The PDK used here is IHP SG13G2 with a modified .lib file: the timing, capacitance and power values were changed, while the .lef, .gds and wire RC files are unchanged. All results below are for the modified .lib, and differ from what the original PDK gives.

### config.mk
export PLATFORM = ihp-sg13g2
export DESIGN_NAME = eq_gain_scheduler
export DESIGN_NICKNAME = d
export VERILOG_FILES = /design/src/rtl/eq_gain_scheduler_pkg.sv /design/src/rtl/eq_gain_scheduler_ramp_step.sv /design/src/rtl/eq_gain_scheduler.sv
export SDC_FILE = /design/constraint.sdc
export NUM_CORES = 1
export LEC_CHECK = 0
export BUFFER_PORTS_ARGS = -buffer_cell sg13g2_buf_2
export CAP_MARGIN = 20
export CORE_MARGIN = 20
export CORE_UTILIZATION = 50
export CTS_CLUSTER_DIAMETER = 60
export DETAILED_ROUTE_END_ITERATION = 10
export GPL_ROUTABILITY_DRIVEN = 0
export LIB_FILES = /design/modified/sg13g2_stdcell_typ_1p20V_25C.lib
export PLACE_DENSITY = 0.7
export SLEW_MARGIN = 10
export SYNTH_ARGS = -nofsm -noshare
export SYNTH_HDL_FRONTEND = slang
export SYNTH_SLANG_ARGS = --single-unit
### constraint.sdc
create_clock -name clk -period 2.03 [get_ports clk]
set_clock_uncertainty 0.05 [all_clocks]
set_input_delay 0.3045 -clock clk [delete_from_list [all_inputs] [get_ports clk]]
set_output_delay 0.3045 -clock clk [all_outputs]
set_load 0.03 [all_outputs]
### src/rtl/eq_gain_scheduler_pkg.sv
// Shared equalizer definitions: band geometry, unity gain, scheduler states, gain-bus packing.
// Latency: n/a (constants and pure functions only).
// Backpressure: n/a.
package eq_gain_scheduler_pkg;

    localparam int EQ_NUM_FILTERS = 8;
    localparam int EQ_GAIN_BITS   = 2;
    localparam int EQ_BAND_BITS   = $clog2(EQ_NUM_FILTERS);
    localparam int EQ_UNITY_GAIN  = 1;

    typedef enum logic [1:0] {
        ST_IDLE  = 2'd0,
        ST_ARMED = 2'd1,
        ST_RAMP  = 2'd2
    } sched_state_t;

    // Band k of the packed gain bus starts at bit k*gain_bits.
    function automatic int unsigned band_lsb(input int unsigned band, input int unsigned gain_bits);
        return band * gain_bits;
    endfunction

endpackage

### src/rtl/eq_gain_scheduler_ramp_step.sv
// Per-band stepper: moves live one LSB toward target, done when the stepped value hits target.
// Latency: combinational.
// Backpressure: none.
module gain_ramp_step #(
    parameter int GAIN_BITS = 2
) (
    input  logic [GAIN_BITS-1:0] live,
    input  logic [GAIN_BITS-1:0] target,
    output logic [GAIN_BITS-1:0] next,
    output logic                 done
);

    always_comb begin
        next = live;
        if (live < target) begin
            next = live + GAIN_BITS'(1);
        end else if (live > target) begin
            next = live - GAIN_BITS'(1);
        end
    end

    assign done = (next == target);

endmodule

### src/rtl/eq_gain_scheduler.sv
// Shadowed per-band gain writes, committed on frame ticks and ramped one LSB per band per frame.
// Latency: commit -> first gain change after 2 frame ticks; enable follows eq_enable at each tick.
// Backpressure: wr_ready low while ramping; commits during a ramp are held (single depth).
module eq_gain_scheduler
    import eq_gain_scheduler_pkg::*;
#(
    parameter int NUMBER_OF_FILTERS = EQ_NUM_FILTERS,
    parameter int GAIN_BITS         = EQ_GAIN_BITS,
    parameter int BAND_BITS         = EQ_BAND_BITS,
    parameter int RESET_GAIN        = EQ_UNITY_GAIN
) (
    input  logic                                   clk,
    input  logic                                   rst_n,
    input  logic                                   clk_enable,
    input  logic                                   phase_min,
    input  logic                                   wr_valid,
    output logic                                   wr_ready,
    input  logic [BAND_BITS-1:0]                   wr_band,
    input  logic [GAIN_BITS-1:0]                   wr_gain,
    input  logic                                   commit,
    input  logic                                   mute,
    input  logic                                   eq_enable,
    output logic                                   amplifier_enable,
    output logic [NUMBER_OF_FILTERS*GAIN_BITS-1:0] amplifier_gains,
    output logic                                   busy
);

    localparam logic [GAIN_BITS-1:0] RESET_G = GAIN_BITS'(RESET_GAIN);

    sched_state_t                 state_q, state_d;
    logic                         pend_q, pend_d;
    logic                         tick;
    logic                         wr_fire;
    logic [NUMBER_OF_FILTERS-1:0] step_done;
    logic [NUMBER_OF_FILTERS-1:0] band_eq;
    logic                         all_done;
    logic                         all_eq;

    assign tick     = clk_enable & phase_min;
    assign wr_ready = (state_q != ST_RAMP);
    assign wr_fire  = wr_valid & wr_ready;
    assign busy     = (state_q != ST_IDLE);
    assign all_done = &step_done;
    assign all_eq   = &band_eq;

    for (genvar k = 0; k < NUMBER_OF_FILTERS; k++) begin : g_band
        logic [GAIN_BITS-1:0] live_q;
        logic [GAIN_BITS-1:0] target_q;
        logic [GAIN_BITS-1:0] shadow_q;
        logic [GAIN_BITS-1:0] shadow_d;
        logic [GAIN_BITS-1:0] eff_tgt;
        logic [GAIN_BITS-1:0] step_next;

        // Out-of-range band indices match no k, so such writes are silently dropped.
        always_comb begin
            shadow_d = shadow_q;
            if (wr_fire && (wr_band == BAND_BITS'(k))) begin
                shadow_d = wr_gain;
            end
        end

        assign eff_tgt    = mute ? '0 : target_q;
        assign band_eq[k] = (live_q == eff_tgt);

        gain_ramp_step #(
            .GAIN_BITS (GAIN_BITS)
        ) u_step (
            .live   (live_q),
            .target (eff_tgt),
            .next   (step_next),
            .done   (step_done[k])
        );

        // Target copy uses shadow_d so a write landing on the arming tick is not lost.
        always_ff @(posedge clk or negedge rst_n) begin
            if (!rst_n) begin
                live_q   <= RESET_G;
                target_q <= RESET_G;
                shadow_q <= RESET_G;
            end else begin
                shadow_q <= shadow_d;
                if (tick && (state_q == ST_ARMED)) begin
                    target_q <= shadow_d;
                end
                if (tick && (state_q == ST_RAMP)) begin
                    live_q <= step_next;
                end
            end
        end

        assign amplifier_gains[band_lsb(k, GAIN_BITS) +: GAIN_BITS] = live_q;
    end

    always_comb begin
        state_d = state_q;
        pend_d  = pend_q;
        unique case (state_q)
            ST_IDLE: begin
                if (commit) begin
                    state_d = ST_ARMED;
                end else if (tick && !all_eq) begin
                    state_d = ST_RAMP;
                end
            end
            ST_ARMED: begin
                if (tick) begin
                    state_d = ST_RAMP;
                end
            end
            ST_RAMP: begin
                if (commit) begin
                    pend_d = 1'b1;
                end
                if (tick && all_done) begin
                    if (pend_q || commit) begin
                        state_d = ST_ARMED;
                        pend_d  = 1'b0;
                    end else begin
                        state_d = ST_IDLE;
                    end
                end
            end
            default: begin
                state_d = ST_IDLE;
                pend_d  = 1'b0;
            end
        endcase
    end

    always_ff @(posedge clk or negedge rst_n) begin
        if (!rst_n) begin
            state_q          <= ST_IDLE;
            pend_q           <= 1'b0;
            amplifier_enable <= 1'b0;
        end else begin
            state_q <= state_d;
            pend_q  <= pend_d;
            if (tick) begin
                amplifier_enable <= eq_enable;
            end
        end
    end

endmodule

### ihp-sg13g2_excerpts/config.mk
# Some lines of ihp-sg13g2/config.mk
# A value set with ?= is a default, which the design's own settings replace.
export DONT_USE_CELLS += \
sg13g2_lgcp_1 \
sg13g2_sighold \
sg13g2_slgcp_1 \
sg13g2_dfrbp_2
export CORE_MARGIN ?= 17.5
export PLACE_DENSITY ?= 0.65
export MIN_ROUTING_LAYER    ?= Metal2
export MAX_ROUTING_LAYER    ?= Metal5
### ihp-sg13g2_excerpts/tech.lef
# Some lines of ihp-sg13g2/lef/sg13g2_tech.lef
LAYER Metal1
  TYPE ROUTING ;
  DIRECTION HORIZONTAL ;
  PITCH 0.42 ;
  WIDTH 0.16 ;
END Metal1
LAYER Metal2
  TYPE ROUTING ;
  DIRECTION VERTICAL ;
  PITCH 0.48 ;
  WIDTH 0.20 ;
END Metal2
LAYER Metal3
  TYPE ROUTING ;
  DIRECTION HORIZONTAL ;
  PITCH 0.42 ;
  WIDTH 0.20 ;
END Metal3
LAYER Metal4
  TYPE ROUTING ;
  DIRECTION VERTICAL ;
  PITCH 0.48 ;
  WIDTH 0.20 ;
END Metal4
LAYER Metal5
  TYPE ROUTING ;
  DIRECTION HORIZONTAL ;
  PITCH 0.42 ;
  WIDTH 0.20 ;
END Metal5
# Some lines of ihp-sg13g2/lef/sg13g2_stdcell.lef
SITE CoreSite
  CLASS CORE ;
  SIZE 0.48 BY 3.78 ;
END CoreSite
### ihp-sg13g2_excerpts/setRC.tcl
# Some lines of ihp-sg13g2/setRC.tcl
# Resistance in kohm and capacitance in pF, per um of wire. Final timing uses extracted values instead.
set_layer_rc -layer Metal2 -resistance 2.53519E-03 -capacitance 1.69121E-04
set_layer_rc -layer Metal3 -resistance 1.54329E-03 -capacitance 1.82832E-04
set_layer_rc -layer Metal4 -resistance 6.31424E-04 -capacitance 1.66454E-04
set_layer_rc -layer Metal5 -resistance 6.84051E-04 -capacitance 8.57431E-05
set_wire_rc -signal -resistance 2.07259E-03 -capacitance 1.73072E-04
set_wire_rc -clock -resistance 2.48603E-03 -capacitance 1.44812E-04
### ihp-sg13g2_excerpts/modified/cells.lib
/* Modified .lib (not the original IHP SG13G2 values) */
/* Excerpt of the modified library that the flow read. Cells: for some kinds of gate, the type with
   the most instances after synthesis of the first run. Some cells of the worst setup path after
   layout of the first run are included. Some of that path's arcs have their delay table, with only
   the index points near the path's slews and loads. Where several tables fit an arc's edges, the
   slowest sets its delay; tables that set no delay on this path are left out. The other tables are
   samples, cut to their first index points. Everything else is left out. */
/* /design/modified/sg13g2_stdcell_typ_1p20V_25C.lib (modified) */
library (sg13g2_stdcell_typ_1p20V_25C) {
  delay_model : table_lookup;
  capacitive_load_unit (1,pf);
  leakage_power_unit : "1pW";
  time_unit : "1ns";
  voltage_unit : "1V";
  nom_voltage : 1.2;
  power_lut_template (POWER_7x7ds1) {
    variable_1 : input_transition_time;
    variable_2 : total_output_net_capacitance;
  }
  lu_table_template (TIMING_DELAY_7x7ds1) {
    variable_1 : input_net_transition;
    variable_2 : total_output_net_capacitance;
  }
  power_lut_template (passive_POWER_7x1ds1) {
    variable_1 : input_transition_time;
  }
  cell (sg13g2_a21oi_1) {
    area : 9.072;
    cell_leakage_power : 238.112;
    pin (Y) {
      direction : "output";
      function : "!((A1*A2)+B1)";
      max_capacitance : 0.3;
    }
    pin (A1) {
      direction : "input";
      capacitance : 0.00331531;
      rise_capacitance : 0.00328451;
      fall_capacitance : 0.00334611;
    }
    pin (A2) {
      direction : "input";
      capacitance : 0.00335444;
      rise_capacitance : 0.0034054;
      fall_capacitance : 0.00330348;
    }
    pin (B1) {
      direction : "input";
      capacitance : 0.00316612;
      rise_capacitance : 0.00324368;
      fall_capacitance : 0.00308857;
    }
  }
  cell (sg13g2_a221oi_1) {
    area : 14.5152;
    pin (Y) {
      direction : "output";
      function : "!((A1*A2)+(B1*B2)+C1)";
      max_capacitance : 0.3;
      timing () {
        related_pin : "A2";
        timing_sense : negative_unate;
        timing_type : combinational;
        when : "(A1 * B1 * !B2 * !C1)";
        cell_rise (TIMING_DELAY_7x7ds1) {
          index_1 ("0.0186, 0.0966");
          index_2 ("0.001, 0.0234, 0.039");
          values ( \
            "0.0688002, 0.184602, 0.264195", \
            "0.086355, 0.202886, 0.282599" \
          );
        }
      }
    }
    pin (A1) {
      direction : "input";
      capacitance : 0.00326321;
      rise_capacitance : 0.00323537;
      fall_capacitance : 0.00329104;
    }
    pin (A2) {
      direction : "input";
      capacitance : 0.00330272;
      rise_capacitance : 0.00335584;
      fall_capacitance : 0.00324961;
    }
    pin (B1) {
      direction : "input";
      capacitance : 0.00321698;
      rise_capacitance : 0.00320783;
      fall_capacitance : 0.00322614;
    }
    pin (B2) {
      direction : "input";
      capacitance : 0.00332265;
      rise_capacitance : 0.00339378;
      fall_capacitance : 0.00325153;
    }
    pin (C1) {
      direction : "input";
      capacitance : 0.00314149;
      rise_capacitance : 0.00322671;
      fall_capacitance : 0.00305627;
    }
  }
  cell (sg13g2_and2_1) {
    area : 9.072;
    cell_leakage_power : 143.114;
    pin (X) {
      direction : "output";
      function : "(A*B)";
      max_capacitance : 0.3;
    }
    pin (A) {
      direction : "input";
      capacitance : 0.00239001;
      rise_capacitance : 0.00239171;
      fall_capacitance : 0.0023883;
    }
    pin (B) {
      direction : "input";
      capacitance : 0.00238395;
      rise_capacitance : 0.00243413;
      fall_capacitance : 0.00233378;
    }
  }
  cell (sg13g2_and4_1) {
    area : 14.5152;
    pin (X) {
      direction : "output";
      function : "(A*B*C*D)";
      max_capacitance : 0.3;
      timing () {
        related_pin : "B";
        timing_sense : positive_unate;
        timing_type : combinational;
        cell_rise (TIMING_DELAY_7x7ds1) {
          index_1 ("0.0186, 0.0966, 0.174");
          index_2 ("0.001, 0.0234, 0.039");
          values ( \
            "0.105894, 0.174962, 0.212283", \
            "0.130348, 0.199652, 0.237366", \
            "0.149865, 0.220382, 0.258249" \
          );
        }
      }
    }
    pin (A) {
      direction : "input";
      capacitance : 0.00222758;
      rise_capacitance : 0.00221502;
      fall_capacitance : 0.00224015;
    }
    pin (B) {
      direction : "input";
      capacitance : 0.00234604;
      rise_capacitance : 0.00237844;
      fall_capacitance : 0.00231363;
    }
    pin (C) {
      direction : "input";
      capacitance : 0.00234172;
      rise_capacitance : 0.00238287;
      fall_capacitance : 0.00230057;
    }
    pin (D) {
      direction : "input";
      capacitance : 0.0023492;
      rise_capacitance : 0.00239923;
      fall_capacitance : 0.00229916;
    }
  }
  cell (sg13g2_buf_1) {
    area : 7.2576;
    cell_leakage_power : 147.825;
    pin (X) {
      direction : "output";
      function : "A";
      max_capacitance : 0.3;
      timing () {
        related_pin : "A";
        timing_sense : positive_unate;
        timing_type : combinational;
        cell_rise (TIMING_DELAY_7x7ds1) {
          index_1 ("0.0186, 0.0966");
          index_2 ("0.001, 0.0234");
          values ( \
            "0.0442338, 0.10263", \
            "0.0738471, 0.132813" \
          );
        }
      }
    }
    pin (A) {
      direction : "input";
      capacitance : 0.00255763;
      rise_capacitance : 0.00259078;
      fall_capacitance : 0.00252448;
    }
  }
  cell (sg13g2_dfrbpq_1) {
    area : 48.9888;
    cell_leakage_power : 597.304;
    pin (Q) {
      direction : "output";
      function : "IQ";
      max_capacitance : 0.3;
      timing () {
        related_pin : "CLK";
        timing_sense : non_unate;
        timing_type : rising_edge;
        cell_rise (TIMING_DELAY_7x7ds1) {
          index_1 ("0.0186, 0.0966, 0.174");
          index_2 ("0.039, 0.0648");
          values ( \
            "0.267521, 0.340109", \
            "0.306165, 0.378392", \
            "0.331958, 0.404174" \
          );
        }
      }
    }
    pin (CLK) {
      direction : "input";
      capacitance : 0.00207726;
      rise_capacitance : 0.00222701;
      fall_capacitance : 0.00190255;
      internal_power () {
        rise_power (passive_POWER_7x1ds1) {
          index_1 ("0.0186, 0.0966, 0.174");
          values ( \
            "0.0111573, 0.0107671, 0.0107938" \
          );
        }
      }
    }
    pin (D) {
      direction : "input";
      capacitance : 0.00106471;
      rise_capacitance : 0.00105715;
      fall_capacitance : 0.00107229;
    }
    pin (RESET_B) {
      direction : "input";
      capacitance : 0.00381499;
      rise_capacitance : 0.00382244;
      fall_capacitance : 0.00380879;
    }
    ff (IQ,IQN) {
      clear : "RESET_B'";
      clocked_on : "CLK";
      next_state : "D";
    }
  }
  cell (sg13g2_inv_1) {
    area : 5.4432;
    cell_leakage_power : 76.8639;
    pin (Y) {
      direction : "output";
      function : "!(A)";
      max_capacitance : 0.3;
      timing () {
        related_pin : "A";
        timing_sense : negative_unate;
        timing_type : combinational;
        cell_rise (TIMING_DELAY_7x7ds1) {
          index_1 ("0.0186, 0.0966");
          index_2 ("0.001, 0.0234");
          values ( \
            "0.0125445, 0.0517871", \
            "0.0242984, 0.0777012" \
          );
        }
      }
    }
    pin (A) {
      direction : "input";
      capacitance : 0.00255203;
      rise_capacitance : 0.00259809;
      fall_capacitance : 0.00250598;
    }
  }
  cell (sg13g2_mux2_1) {
    area : 18.144;
    cell_leakage_power : 465.581;
    pin (X) {
      direction : "output";
      function : "(!S*A0)+(S*A1)";
      max_capacitance : 0.3;
      timing () {
        related_pin : "S";
        timing_sense : negative_unate;
        timing_type : combinational;
        when : "(A0 * !A1)";
        cell_fall (TIMING_DELAY_7x7ds1) {
          index_1 ("0.0186, 0.0966, 0.174");
          index_2 ("0.001, 0.0234");
          values ( \
            "0.128905, 0.190356", \
            "0.159953, 0.221337", \
            "0.179737, 0.241012" \
          );
        }
      }
      internal_power () {
        related_pin : "S";
        rise_power (POWER_7x7ds1) {
          index_1 ("0.0186, 0.0966");
          index_2 ("0.001, 0.0234");
          values ( \
            "0.0143413, 0.0149426", \
            "0.014197, 0.0147678" \
          );
        }
      }
    }
    pin (A0) {
      direction : "input";
      capacitance : 0.00222444;
      rise_capacitance : 0.00225841;
      fall_capacitance : 0.00219046;
    }
    pin (A1) {
      direction : "input";
      capacitance : 0.00230769;
      rise_capacitance : 0.00234152;
      fall_capacitance : 0.00227386;
    }
    pin (S) {
      direction : "input";
      capacitance : 0.00404025;
      rise_capacitance : 0.00407727;
      fall_capacitance : 0.00400322;
    }
  }
  cell (sg13g2_nand2_1) {
    area : 7.2576;
    cell_leakage_power : 128.368;
    pin (Y) {
      direction : "output";
      function : "!(A*B)";
      max_capacitance : 0.3;
    }
    pin (A) {
      direction : "input";
      capacitance : 0.00294365;
      rise_capacitance : 0.00298619;
      fall_capacitance : 0.0029011;
    }
    pin (B) {
      direction : "input";
      capacitance : 0.00303768;
      rise_capacitance : 0.00315795;
      fall_capacitance : 0.0029174;
    }
  }
  cell (sg13g2_nand3_1) {
    area : 9.072;
    pin (Y) {
      direction : "output";
      function : "!(A*B*C)";
      max_capacitance : 0.3;
      timing () {
        related_pin : "B";
        timing_sense : negative_unate;
        timing_type : combinational;
        cell_fall (TIMING_DELAY_7x7ds1) {
          index_1 ("0.0186, 0.0966");
          index_2 ("0.001, 0.0234");
          values ( \
            "0.0565137, 0.199962", \
            "0.084059, 0.236449" \
          );
        }
      }
    }
    pin (A) {
      direction : "input";
      capacitance : 0.00293737;
      rise_capacitance : 0.00297405;
      fall_capacitance : 0.00290068;
    }
    pin (B) {
      direction : "input";
      capacitance : 0.00306968;
      rise_capacitance : 0.00317721;
      fall_capacitance : 0.00296215;
    }
    pin (C) {
      direction : "input";
      capacitance : 0.00303875;
      rise_capacitance : 0.00316226;
      fall_capacitance : 0.00291525;
    }
  }
  cell (sg13g2_nor2_1) {
    area : 7.2576;
    cell_leakage_power : 89.5574;
    pin (Y) {
      direction : "output";
      function : "!(A+B)";
      max_capacitance : 0.3;
    }
    pin (A) {
      direction : "input";
      capacitance : 0.00237173;
      rise_capacitance : 0.0023495;
      fall_capacitance : 0.00239396;
    }
    pin (B) {
      direction : "input";
      capacitance : 0.00227687;
      rise_capacitance : 0.00233436;
      fall_capacitance : 0.00221937;
    }
  }
  cell (sg13g2_nor2b_2) {
    area : 12.7008;
    pin (Y) {
      direction : "output";
      function : "!(A+!B_N)";
      max_capacitance : 0.6;
      timing () {
        related_pin : "B_N";
        timing_sense : positive_unate;
        timing_type : combinational;
        cell_rise (TIMING_DELAY_7x7ds1) {
          index_1 ("0.174, 0.3294");
          index_2 ("0.001, 0.0468, 0.078");
          values ( \
            "0.120556, 0.236441, 0.312982", \
            "0.152062, 0.269306, 0.345879" \
          );
        }
      }
    }
    pin (A) {
      direction : "input";
      capacitance : 0.00442389;
      rise_capacitance : 0.00454582;
      fall_capacitance : 0.00430196;
    }
    pin (B_N) {
      direction : "input";
      capacitance : 0.00209077;
      rise_capacitance : 0.00212552;
      fall_capacitance : 0.00205602;
    }
  }
  cell (sg13g2_o21ai_1) {
    area : 9.072;
    cell_leakage_power : 283.674;
    pin (Y) {
      direction : "output";
      function : "!((A1+A2)*B1)";
      max_capacitance : 0.3;
      timing () {
        related_pin : "B1";
        timing_sense : negative_unate;
        timing_type : combinational;
        when : "(!A1 * A2)";
        cell_rise (TIMING_DELAY_7x7ds1) {
          index_1 ("0.0186, 0.0966");
          index_2 ("0.001, 0.0234, 0.039");
          values ( \
            "0.0225417, 0.0893222, 0.13429", \
            "0.0429931, 0.12664, 0.172586" \
          );
        }
      }
      internal_power () {
        related_pin : "B1";
        rise_power (POWER_7x7ds1) {
          index_1 ("0.0186, 0.0966, 0.174");
          index_2 ("0.001, 0.0234, 0.039");
          values ( \
            "0.00281361, 0.00366683, 0.00365417", \
            "0.00255881, 0.0032747, 0.00333945", \
            "0.00280515, 0.00303438, 0.00326091" \
          );
        }
      }
    }
    pin (A1) {
      direction : "input";
      capacitance : 0.00252866;
      rise_capacitance : 0.00259813;
      fall_capacitance : 0.00245919;
    }
    pin (A2) {
      direction : "input";
      capacitance : 0.00250545;
      rise_capacitance : 0.00264566;
      fall_capacitance : 0.00236525;
    }
    pin (B1) {
      direction : "input";
      capacitance : 0.00240722;
      rise_capacitance : 0.00247472;
      fall_capacitance : 0.00233973;
    }
  }
  cell (sg13g2_or2_1) {
    area : 9.072;
    cell_leakage_power : 118.342;
    pin (X) {
      direction : "output";
      function : "(A+B)";
      max_capacitance : 0.3;
      timing () {
        related_pin : "A";
        timing_sense : positive_unate;
        timing_type : combinational;
        cell_rise (TIMING_DELAY_7x7ds1) {
          index_1 ("0.0186, 0.0966");
          index_2 ("0.001, 0.0234, 0.039");
          values ( \
            "0.0546757, 0.118671, 0.160801", \
            "0.0907245, 0.155227, 0.197409" \
          );
        }
      }
    }
    pin (A) {
      direction : "input";
      capacitance : 0.00182687;
      rise_capacitance : 0.00181988;
      fall_capacitance : 0.00183386;
    }
    pin (B) {
      direction : "input";
      capacitance : 0.00169987;
      rise_capacitance : 0.00173823;
      fall_capacitance : 0.0016615;
    }
  }
  cell (sg13g2_xnor2_1) {
    area : 14.5152;
    cell_leakage_power : 278.517;
    pin (Y) {
      direction : "output";
      function : "!(A^B)";
      max_capacitance : 0.3;
      timing () {
        related_pin : "A";
        timing_sense : non_unate;
        timing_type : combinational;
        cell_rise (TIMING_DELAY_7x7ds1) {
          index_1 ("0.0186, 0.0966");
          index_2 ("0.001, 0.0234");
          values ( \
            "0.0473246, 0.162181", \
            "0.0712859, 0.190167" \
          );
        }
      }
    }
    pin (A) {
      direction : "input";
      capacitance : 0.0059591;
      rise_capacitance : 0.00599428;
      fall_capacitance : 0.00592392;
    }
    pin (B) {
      direction : "input";
      capacitance : 0.00539361;
      rise_capacitance : 0.00541619;
      fall_capacitance : 0.00537103;
    }
  }
}
# results with the modified .lib
**After elaboration in Yosys (flattened, before gate mapping)**

Index checks and enable logic that the tools add are counted.

- Flip-flop bits (word level): 52
- Input port bits: 13

- Add/subtract/negate cells: 16
- $lt $le $gt $ge: 16
- Equal/unequal tests: 29
- Multiplexer cells: 42
- Bitwise gates (word level): 2
- Reduce and logical (&&, ||, !) cells: 21

Operators with widths:

| kind | number |
|---|---|
| $mux W2 | 36 |
| $eq A2 B2 Y1 | 16 |
| $add A2 B1 Y2 const B | 8 |
| $gt A2 B2 Y1 | 8 |
| $lt A2 B2 Y1 | 8 |
| $reduce_and A8 Y1 | 2 |
| $sub A2 B1 Y2 const B | 8 |
| $eq A3 B3 Y1 const B | 4 |
| $logic_and A1 B1 Y1 | 12 |
| $eq A3 B2 Y1 const B | 2 |
| $pmux W2 S3 | 1 |
| $mux W1 | 4 |
| $ne A2 B2 Y1 const B | 2 |
| $eq A3 B1 Y1 const B | 1 |
| $logic_not A3 Y1 | 1 |
| $ne A3 B3 Y1 const B | 1 |
| $reduce_and A3 Y1 | 1 |
| $and A1 B1 Y1 | 2 |
| $eq A2 B1 Y1 const B | 1 |
| $eq A2 B2 Y1 const B | 1 |
| $logic_not A2 Y1 | 1 |
| $ne A2 B1 Y1 const B | 1 |
| $pmux W1 S2 | 1 |
| $reduce_bool A2 Y1 | 1 |
| 3 further kinds | 3 |

**Depth between registers and ports, before layout**

Gate-level depths: netlist of the first run.

- Depth in word-level cells: 9
- Mapped depth: 9
- Mapped depth without buffers: 7

**Cells and area by module**

From an unflattened synthesis of the first run, not the netlist that was laid out.

- Cell total of the unflattened synthesis: 338
- Area total of the unflattened synthesis: 5499.0 µm²

By module, submodules not included:

| module | instances | cells an instance | area each (µm²) | sequential area each (µm²) |
|---|---|---|---|---|
| eq_gain_scheduler | 1 | 250 | 4628.4 | 2547.4 |
| gain_ramp_step | 8 | 11 | 108.8 | 0.0 |

**Least setup slack after synthesis of the first run**

No wires, ideal clock.

- Path type: input to register
- From: in mute
- To: reg state_q[0]
- Data arrival time: 1.038 ns
- Setup slack: 0.817 ns
- Stages on the path: 8
- Buffers on the path: 1
- Cell sequence: buf_8 > nor2b_2 > mux2_1 > a221oi_1 > and4_1 > and4_1 > nand3_1 > o21ai_1

- Longest elaborated chain between the ends: 9

RTL lines:

| what | line | RTL |
|---|---|---|
| start: declaration | eq_gain_scheduler.sv:21 | `input logic mute,` |
| $mux W2 | eq_gain_scheduler.sv:62 | `assign eff_tgt = mute ? '0 : target_q;` |
| $gt A2 B2 Y1 | eq_gain_scheduler_ramp_step.sv:17 | `end else if (live > target) begin` |
| $mux W2 | eq_gain_scheduler_ramp_step.sv:17 |  |
| $mux W2 | eq_gain_scheduler_ramp_step.sv:15 | `if (live < target) begin` |
| $eq A2 B2 Y1 | eq_gain_scheduler_ramp_step.sv:22 | `assign done = (next == target);` |
| $reduce_and A8 Y1 | eq_gain_scheduler.sv:43 | `assign all_done = &step_done;` |
| $logic_and A1 B1 Y1 | eq_gain_scheduler.sv:114 | `if (tick && all_done) begin` |
| $ne A2 B1 Y1 (no source line) | -- |  |
| $reduce_and A3 Y1 (no source line) * | -- |  |
| end signal: assignment | eq_gain_scheduler.sv:136 | `state_q <= state_d;` |
| end: declaration | eq_gain_scheduler.sv:30 | `sched_state_t state_q, state_d;` |

Mark *: on every way between the ends. The rest lies on a longest branch, timed or not.
A chain may end at the register's enable or synchronous reset.

**Final worst setup path of the first run**

- From: reg g_band[1].target_q[1]
- To: reg state_q[0]

- Longest elaborated chain between the ends: 9

RTL lines:

| what | line | RTL |
|---|---|---|
| start: declaration | eq_gain_scheduler.sv:48 | `logic [GAIN_BITS-1:0] target_q;` |
| start signal: assignment | eq_gain_scheduler.sv:83 | `target_q <= shadow_d;` |
| $mux W2 * | eq_gain_scheduler.sv:62 |  |
| $gt A2 B2 Y1 | eq_gain_scheduler_ramp_step.sv:17 |  |
| $mux W2 | eq_gain_scheduler_ramp_step.sv:17 |  |
| $mux W2 | eq_gain_scheduler_ramp_step.sv:15 |  |
| $eq A2 B2 Y1 | eq_gain_scheduler_ramp_step.sv:22 |  |
| $reduce_and A8 Y1 | eq_gain_scheduler.sv:43 |  |
| $logic_and A1 B1 Y1 | eq_gain_scheduler.sv:114 |  |
| $ne A2 B1 Y1 (no source line) | -- |  |
| $reduce_and A3 Y1 (no source line) * | -- |  |

Marks and branches as above.

**Use of the excerpt's cells after synthesis of the first run**

Cells by type:

| library cell | number | area of all instances (µm²) |
|---|---|---|
| dfrbpq_1 | 52 | 2547.4 |
| o21ai_1 | 47 | 426.4 |
| nor2_1 | 28 | 203.2 |
| a21oi_1 | 27 | 244.9 |
| mux2_1 | 24 | 435.5 |
| nand2_1 | 23 | 166.9 |
| inv_1 | 15 | 81.6 |
| buf_1 | 10 | 72.6 |
| and2_1 | 9 | 81.6 |
| a221oi_1 | 8 | 116.1 |
| nand3_1 | 8 | 72.6 |
| xnor2_1 | 6 | 87.1 |
| or2_1 | 5 | 45.4 |
| and4_1 | 4 | 58.1 |
| nor2b_2 | 3 | 38.1 |
| types not in the excerpt (20) | 109 | 1182.4 |
| total | 378 | 5859.9 |

**Slew, load and delay along the final worst setup path of the first run**

Extracted parasitics: loads include the wires, and delays are computed at the effective capacitance, not at the whole load.

- Path type: register to register
- Launch clock arrival: 0.2006 ns

Arc by arc:

| library cell | arc | edge in and out | wire delay to the input (ns) | input slew (ns) | fanout | output load (pF) | cell delay (ns) |
|---|---|---|---|---|---|---|---|
| dfrbpq_1 | CLK -> Q | rise -> rise | 0.0000 | 0.0387 | 8 | 0.0436 | 0.2898 |
| nor2b_2 | B_N -> Y | rise -> rise | 0.0012 | 0.1835 | 6 | 0.0256 | 0.1846 |
| mux2_1 | S -> X | rise -> fall | 0.0001 | 0.1048 | 1 | 0.0074 | 0.1794 |
| a221oi_1 | A2 -> Y | fall -> rise | 0.0001 | 0.0436 | 1 | 0.0043 | 0.0915 |
| and4_1 | B -> X | rise -> rise | 0.0000 | 0.0712 | 1 | 0.0046 | 0.1336 |
| and4_1 | B -> X | rise -> rise | 0.0000 | 0.0368 | 3 | 0.0163 | 0.1585 |
| nand3_1 | B -> Y | rise -> fall | 0.0004 | 0.0736 | 1 | 0.0035 | 0.0929 |
| o21ai_1 | B1 -> Y | fall -> rise | 0.0000 | 0.0619 | 1 | 0.0023 | 0.0384 |

- Data arrival time: 1.3712 ns
- Data required time: 2.0570 ns
- Setup slack: 0.6858 ns

# results with the modified .lib
==> results of run 1 <==
Yosys cell counts:
cell,n,area share [%]
and2_2,1,0.19
nor2_1,28,3.5
a21oi_1,27,4.2
mux2_2,2,0.68
and3_1,1,0.22
or2_1,5,0.77
nand2b_1,13,2.0
or4_1,2,0.50
nand3_1,8,1.2
or3_1,2,0.43
and4_1,4,0.99
nand2_1,23,2.8
nor2b_1,23,3.6
nand3b_1,3,0.65
xnor2_1,6,1.5
a22oi_1,16,3.0
and2_1,9,1.4
mux2_1,24,7.4
buf_2,4,0.62
nand2_2,2,0.37
o21ai_1,47,7.3
buf_8,2,0.81
nor3_1,18,2.8
xor2_1,2,0.50
inv_1,15,1.4
nand2b_2,1,0.25
dfrbpq_1,52,43
nor4_2,1,0.37
nand4_1,5,0.93
a221oi_1,8,2.0
buf_4,1,0.25
buf_1,10,1.2
nor2b_2,3,0.65
a21o_1,8,1.7
nor4_1,2,0.37
final cells by class:
class | instances | area, um2
Fill cell | 626 | 4636
Multi-Input combinational cell | 294 | 3061
Sequential cell | 52 | 2547
Timing Repair Buffer | 66 | 537.1
Clock buffer | 13 | 159.7
Inverter | 15 | 81.65
per-layer routing:
| metal | share of wire, % | up-vias | global-route usage (%) |
|---|---|---|---|
| Metal1 | - | 1507 | - |
| Metal2 | 51 | 1302 | 18.00 |
| Metal3 | 45 | 94 | 11.23 |
| Metal4 | 4.2 | 0 | 0 |
| Metal5 | 0 | - | 0 |
power groups by stage:
stage | registers, mW | clock network (mW) | logic [mW]
6_report | 2.16 | 0.389 | 1.42
5_1_grt | 2.20 | 0.436 | 1.53
4_1_cts | 2.16 | 0.399 | 1.42
3_5_place_dp | 2.17 | 0 | 1.41
3_3_place_gp | 2.16 | 0 | 1.39
2_1_floorplan | 2.10 | 0 | 1.09
worst max-delay path: stages (launching register included):
cell,delay (ps)
dfrbpq_1,290
nor2b_2,180
mux2_1,180
a221oi_1,90
and4_1,130
and4_1,160
nand3_1,90
o21ai_1,40
cell families after synthesis:
family | share of synthesized area, %
AOI/OAI and AO/OA | 18.13
xor gates and xnor gates | 1.982
buffers and inverters | 4.304
DFF | 43.47
muxes | 8.112
and+or+nand+nor | 24.00
worst max path at each step:
stage,start,to,depth (start not counted)
after CTS,g_band[1].target_q[1],state_q[0],7
after global routing,g_band[1].target_q[1],state_q[0],7
final,g_band[1].target_q[1],state_q[0],7
after floorplan,mute,state_q[0],8
after global placement,mute,state_q[0],10
after detailed placement,mute,state_q[0],10
cells in the final DEF, fill, tap and decap left out:
master	count
or3_1	2
nand2_2	2
nor3_1	18
a22oi_1	16
nand2_1	23
a21o_1	8
and2_1	9
nor4_2	1
nand3_1	8
and2_2	1
mux2_2	2
and4_1	4
nand4_1	5
nand2b_1	13
o21ai_1	47
a21oi_1	27
buf_2	32
nand3b_1	3
nor2b_2	3
a221oi_1	8
xor2_1	2
or2_1	5
nor2_1	28
nand2b_2	1
buf_1	38
or4_1	2
nor4_1	2
xnor2_1	6
mux2_1	24
dfrbpq_1	52
nor2b_1	23
buf_4	9
inv_1	15
and3_1	1
state kept, by name, indices dropped and copies added, names as in the netlist:
signal / count
state_q: 2
g_band.shadow_q: 16
amplifier_enable: 1
g_band.live_q: 16
g_band.target_q: 16
pend_q: 1
through the flow:
| step | power [mW] | worst slack, ps |
|---|---|---|
| after global placement | 3.548 | 512.1 |
| after floorplan | 3.190 | 817.2 |
| after detailed placement | 3.580 | 499.6 |
| final | 3.962 | 685.8 |
| after global routing | 4.163 | 601.6 |
| after CTS | 3.972 | 696.0 |
==> impl_metrics.env, run 1 <==
export IMPL_status="finished clean"
export IMPL_cts_tree="done"
export IMPL_r2r_end="state_q[0]"
export IMPL_insertion_delay_ps=200
export IMPL_hpwlAfterDp_um=8868
export IMPL_hold_end="pend_q"
export IMPL_numCtsBuffers=9
export IMPL_worstSetupPathType="flop to flop"
export IMPL_ctsResizeCount=0
export IMPL_fin_area_um2=6387
export IMPL_crit_arrival_ps=1370
export IMPL_synth_cell_type_count=35
export IMPL_power_switching_mw=1.085
export IMPL_p_leak_nw=549.9
export IMPL_dieWidth_um=148.3
export IMPL_hold_depth=3
export IMPL_num_nets_final=451
export IMPL_drtAntennaViolNets=0
export IMPL_p_clk_share_pct=9.8
export IMPL_grt_overflow=0
export IMPL_htreeDepth=3
export IMPL_reg2reg_depth=7
export IMPL_fin_cells=440
export IMPL_power_frac_seq_pct=54.4
export IMPL_final_max_slew_viol_count=0
export IMPL_hp_class="primary input to flop"
export IMPL_ys_seq_area_share_pct=43.47
export IMPL_die_area_um2=21980
export IMPL_fin_util_pct=57.94
export IMPL_place_inst=427
export IMPL_drt_total_wl_um=11360
export IMPL_switching_share_pct=27.38
export IMPL_worstPathMaxFanout=8
export IMPL_dpl_cell_area_um2=6227
export IMPL_clkTransAtPathRegs_ps=40
export IMPL_antennaDiodeCount=0
export IMPL_syn2layout_area_growth_pct=8.978
export IMPL_min_from="commit"
export IMPL_max_freq_ghz=0.7439
export IMPL_startpoint_type="flop"
export IMPL_synthCells=378
export IMPL_rows=27
export IMPL_cts_hold_buf=0
export IMPL_layout_min_cycle_time_ps=1344
export IMPL_setup_tns_ps=0
export IMPL_grt_pass1_wl_um=17940
export IMPL_dr_pass1_iters=4
export IMPL_setup_viol=0
export IMPL_drv_cap=0
export IMPL_r2r_start="g_band[1].target_q[1]"
export IMPL_post_cts_setup_buffers=0
export IMPL_relSlewSlack_pct=88.09
export IMPL_wire_per_inst_um=25.82
export IMPL_die_height_um=148.3
export IMPL_pwr_share_comb_pct=35.8
export IMPL_core_um2=11020
export IMPL_whs_ps=210.9
export IMPL_wl_metal2_um=5768
export IMPL_critPathRequiredTime_ps=2060
export IMPL_portBuffers=31
export IMPL_worstMarginPinSlew_ps=298.7
export IMPL_boundaryPins=32
export IMPL_yosys_warnings=1
export IMPL_clk_path_buf_depth=2
export IMPL_route_metal3_wl_um=5110
export IMPL_start_util_pct=53.17
export IMPL_cp_end_kind="flop"
export IMPL_syn_area_per_cell_um2=15.50
export IMPL_cts_sinks=52
export IMPL_grt_pass1_vias=2863
export IMPL_synth_area_um2=5861
export IMPL_drt_iter0_drc=219
export IMPL_n_tap_cell=0
export IMPL_rrSetupSlack_ps=690
export IMPL_post_route_drc_count=0
export IMPL_wl_metal4_um=481
export IMPL_antenna_found_initial=0
export IMPL_root_buffer="buf_4"
export IMPL_via_count=2903
export IMPL_peakVddDrop_v=0.004728
export IMPL_finalCritPeriodShare_pct=66.22
export IMPL_syn_num_nets=391
export IMPL_grt_total_usage_pct=7.105
export IMPL_drv_fanout=0
export IMPL_drive_above_1_share_pct=11.59
export IMPL_rsz0062_at_grt="no"
export IMPL_ys_ff_latch=52
export IMPL_hold_viol=0
export IMPL_grt_max_degree=9
export IMPL_pwr_density_cell_nw_per_um2=620.3
export IMPL_vias_per_cell=6.598
export IMPL_intPower_mw=2.876
No activity file was read; power rests on OpenSTA's default activity.
==> run 2: changes to the inputs <==
--- a/config.mk
+++ b/config.mk
@@ -13,7 +13,7 @@
 export DETAILED_ROUTE_END_ITERATION = 10
 export GPL_ROUTABILITY_DRIVEN = 0
 export LIB_FILES = /design/modified/sg13g2_stdcell_typ_1p20V_25C.lib
-export PLACE_DENSITY = 0.7
+export PLACE_DENSITY = 0.73
 export SLEW_MARGIN = 10
 export SYNTH_ARGS = -nofsm -noshare
 export SYNTH_HDL_FRONTEND = slang
==> constraint.sdc (replaced) <==
create_clock -name clk -period 1.19 [get_ports clk]
set_clock_uncertainty 0.05 [all_clocks]
set_input_delay 0.1785 -clock clk [delete_from_list [all_inputs] [get_ports clk]]
set_output_delay 0.1785 -clock clk [all_outputs]
set_load 0.03 [all_outputs]
# results with the modified .lib
==> impl_metrics.env, run 2 (synthesis results as in run 1) <==
export IMPL_clkTransAtPathRegs_ps=40
export IMPL_insertion_delay_ps=210
export IMPL_rrSetupSlack_ps=30
export IMPL_status="finished clean"
export IMPL_max_freq_ghz=0.8652
export IMPL_dpl_cell_area_um2=6621
export IMPL_die_height_um=148.3
export IMPL_die_area_um2=21980
export IMPL_vias_per_cell=6.502
export IMPL_n_fill_cell=597
export IMPL_power_mw=7.094
export IMPL_min_from="commit"
export IMPL_crit_slowest_cell="dfrbpq_2"
export IMPL_core_um2=11020
export IMPL_worstMarginPinSlew_ps=172.6
export IMPL_final_max_slew_viol_count=0
export IMPL_portBuffers=31
export IMPL_wire_per_inst_um=25.24
export IMPL_pwr_density_cell_nw_per_um2=1034
export IMPL_hold_depth=3
export IMPL_start_util_pct=53.17
export IMPL_num_nets_final=503
export IMPL_whs_ps=70.72
export IMPL_finalCritPeriodShare_pct=97.12
export IMPL_fin_ws_ps=34.22
export IMPL_cts_sinks=52
export IMPL_fin_cells=492
export IMPL_grt_pass1_wl_um=19540
export IMPL_rows=27
export IMPL_rsz0062_at_grt="yes"
export IMPL_reg_top3="g_band.live_q (16), g_band.shadow_q (16), g_band.target_q (16)"
export IMPL_boundaryPins=32
export IMPL_drt_iter0_drc=297
export IMPL_cts_tree="done"
export IMPL_drv_cap=0
export IMPL_drive_above_1_share_pct=16.06
export IMPL_cp_end_kind="flop"
export IMPL_fin_area_um2=6858
export IMPL_hp_class="primary input to flop"
export IMPL_hpwlAfterDp_um=9927
export IMPL_final_common_cell="buf_1"
export IMPL_grt_total_usage_pct=7.836
export IMPL_htreeDepth=3
export IMPL_setup_tns_ps=0
export IMPL_syn2layout_area_growth_pct=17.03
export IMPL_crit_arrival_ps=1190
export IMPL_drt_total_wl_um=12420
export IMPL_grt_overflow=0
export IMPL_layout_min_cycle_time_ps=1156
export IMPL_hold_end="pend_q"
export IMPL_hold_viol=0
export IMPL_numCtsBuffers=9
export IMPL_cp_slowest_stage_delay_ps=220
export IMPL_drtAntennaViolNets=0
export IMPL_startpoint_type="flop"
export IMPL_worstPathMaxFanout=3
export IMPL_most_common_layout_cells="buf_1 (74), o21ai_1 (47), buf_2 (44), dfrbpq_1 (43), nor2_1 (28)"
export IMPL_clk_path_buf_depth=2
export IMPL_post_place_ws_ps=-68.09
export IMPL_peakVddDrop_v=0.01355
export IMPL_dieWidth_um=148.3
export IMPL_r2r_start="g_band[4].live_q[1]"
export IMPL_cp_cell_sequence="buf_2 > or2_1 > a22oi_1 > and4_1 > and4_1 > and4_1 > nand3_1 > o21ai_1"
export IMPL_antenna_found_initial=0
export IMPL_crit_start="g_band[4].live_q[1]"
export IMPL_worstSetupPathType="flop to flop"
export IMPL_fin_util_pct=62.22
export IMPL_drv_fanout=0
export IMPL_r2r_end="state_q[0]"
export IMPL_post_route_drc_count=0
export IMPL_via_count=3199
export IMPL_worst_path_most_repeated_cell="and4_1"
export IMPL_regArea_um2=2564
export IMPL_critPathRequiredTime_ps=1220
export IMPL_setup_viol=0
export IMPL_grt_max_degree=9
export IMPL_grt_pass1_vias=3058
export IMPL_p_leak_nw=507.9
export IMPL_place_inst=474
export IMPL_multi_input_area_um2=3070
export IMPL_antennaDiodeCount=0
export IMPL_n_tap_cell=0
export IMPL_dr_pass1_iters=4
export IMPL_root_buffer="buf_4"
export IMPL_cts_hold_buf=0
export IMPL_reg2reg_depth=8
export IMPL_relSlewSlack_pct=93.12
## run 2: cell types whose count changed in the layout (fill, tap and decap cells not counted)
| cell | previous run | this run |
|---|---|---|
| buf_1 | 38 | 74 |
| buf_2 | 32 | 44 |
| dfrbpq_1 | 52 | 43 |
| dfrbpq_2 | 0 | 9 |
| buf_4 | 9 | 11 |
| buf_8 | 0 | 2 |
| nand2_1 | 23 | 21 |
| nand2_2 | 2 | 4 |
| or2_1 | 5 | 4 |
| or2_2 | 0 | 1 |
## run 2: what timing repair did
item | CTS | global route
endpoints found under the setup margin | 1 | 7
pin swaps | 1 | 6
cloned | 0 | 0
gates resized for setup | 0 | 16
endpoints found under the hold margin | 0 | 0
setup buffers | 0 | 5
## run 2: where the power goes
part / switching (mW) / internal [mW]
Clock: 0.357 / 0.323
Combinational: 1.35 / 1.53
Sequential: 0.278 / 3.26
Total: 1.98 / 5.11
## run 2: critical path, delay by kind of cell, from the launching register on
family                 cells  cell delay, ps
AOI/OAI and AO/OA          2              90
DFF                        1             220
and+or+nand+nor            5             590
buffers and inverters      1              80
## run 2: area by class of cell
class	instances	share of cell area, %
multi-input combinational	294	44.76
clock buffer	13	2.328
timing repair buffer	118	14.34
inverter	15	1.190
sequential	52	37.38
## run 2: per-layer routing
layer | global-route usage, % | wire length [um] | vias to the layer above | share of wire (%)
Metal5 | 0 | 0 | - | 0
Metal4 | 0.04245 | 888 | 0 | 7.2
Metal3 | 12.38 | 5618 | 141 | 45
Metal2 | 19.83 | 5911 | 1436 | 48
Metal1 | - | - | 1622 | -
## run 2: worst max path at each step
| stage | to | slack [ps] | cells after the start |
|---|---|---|---|
| CTS | state_q[0] | 6 | 7 |
| global route | state_q[0] | -5 | 8 |
| finish | state_q[0] | 30 | 8 |
| global placement | state_q[0] | -40 | 9 |
| detailed placement | state_q[0] | -70 | 9 |
| floorplan | state_q[0] | 20 | 7 |
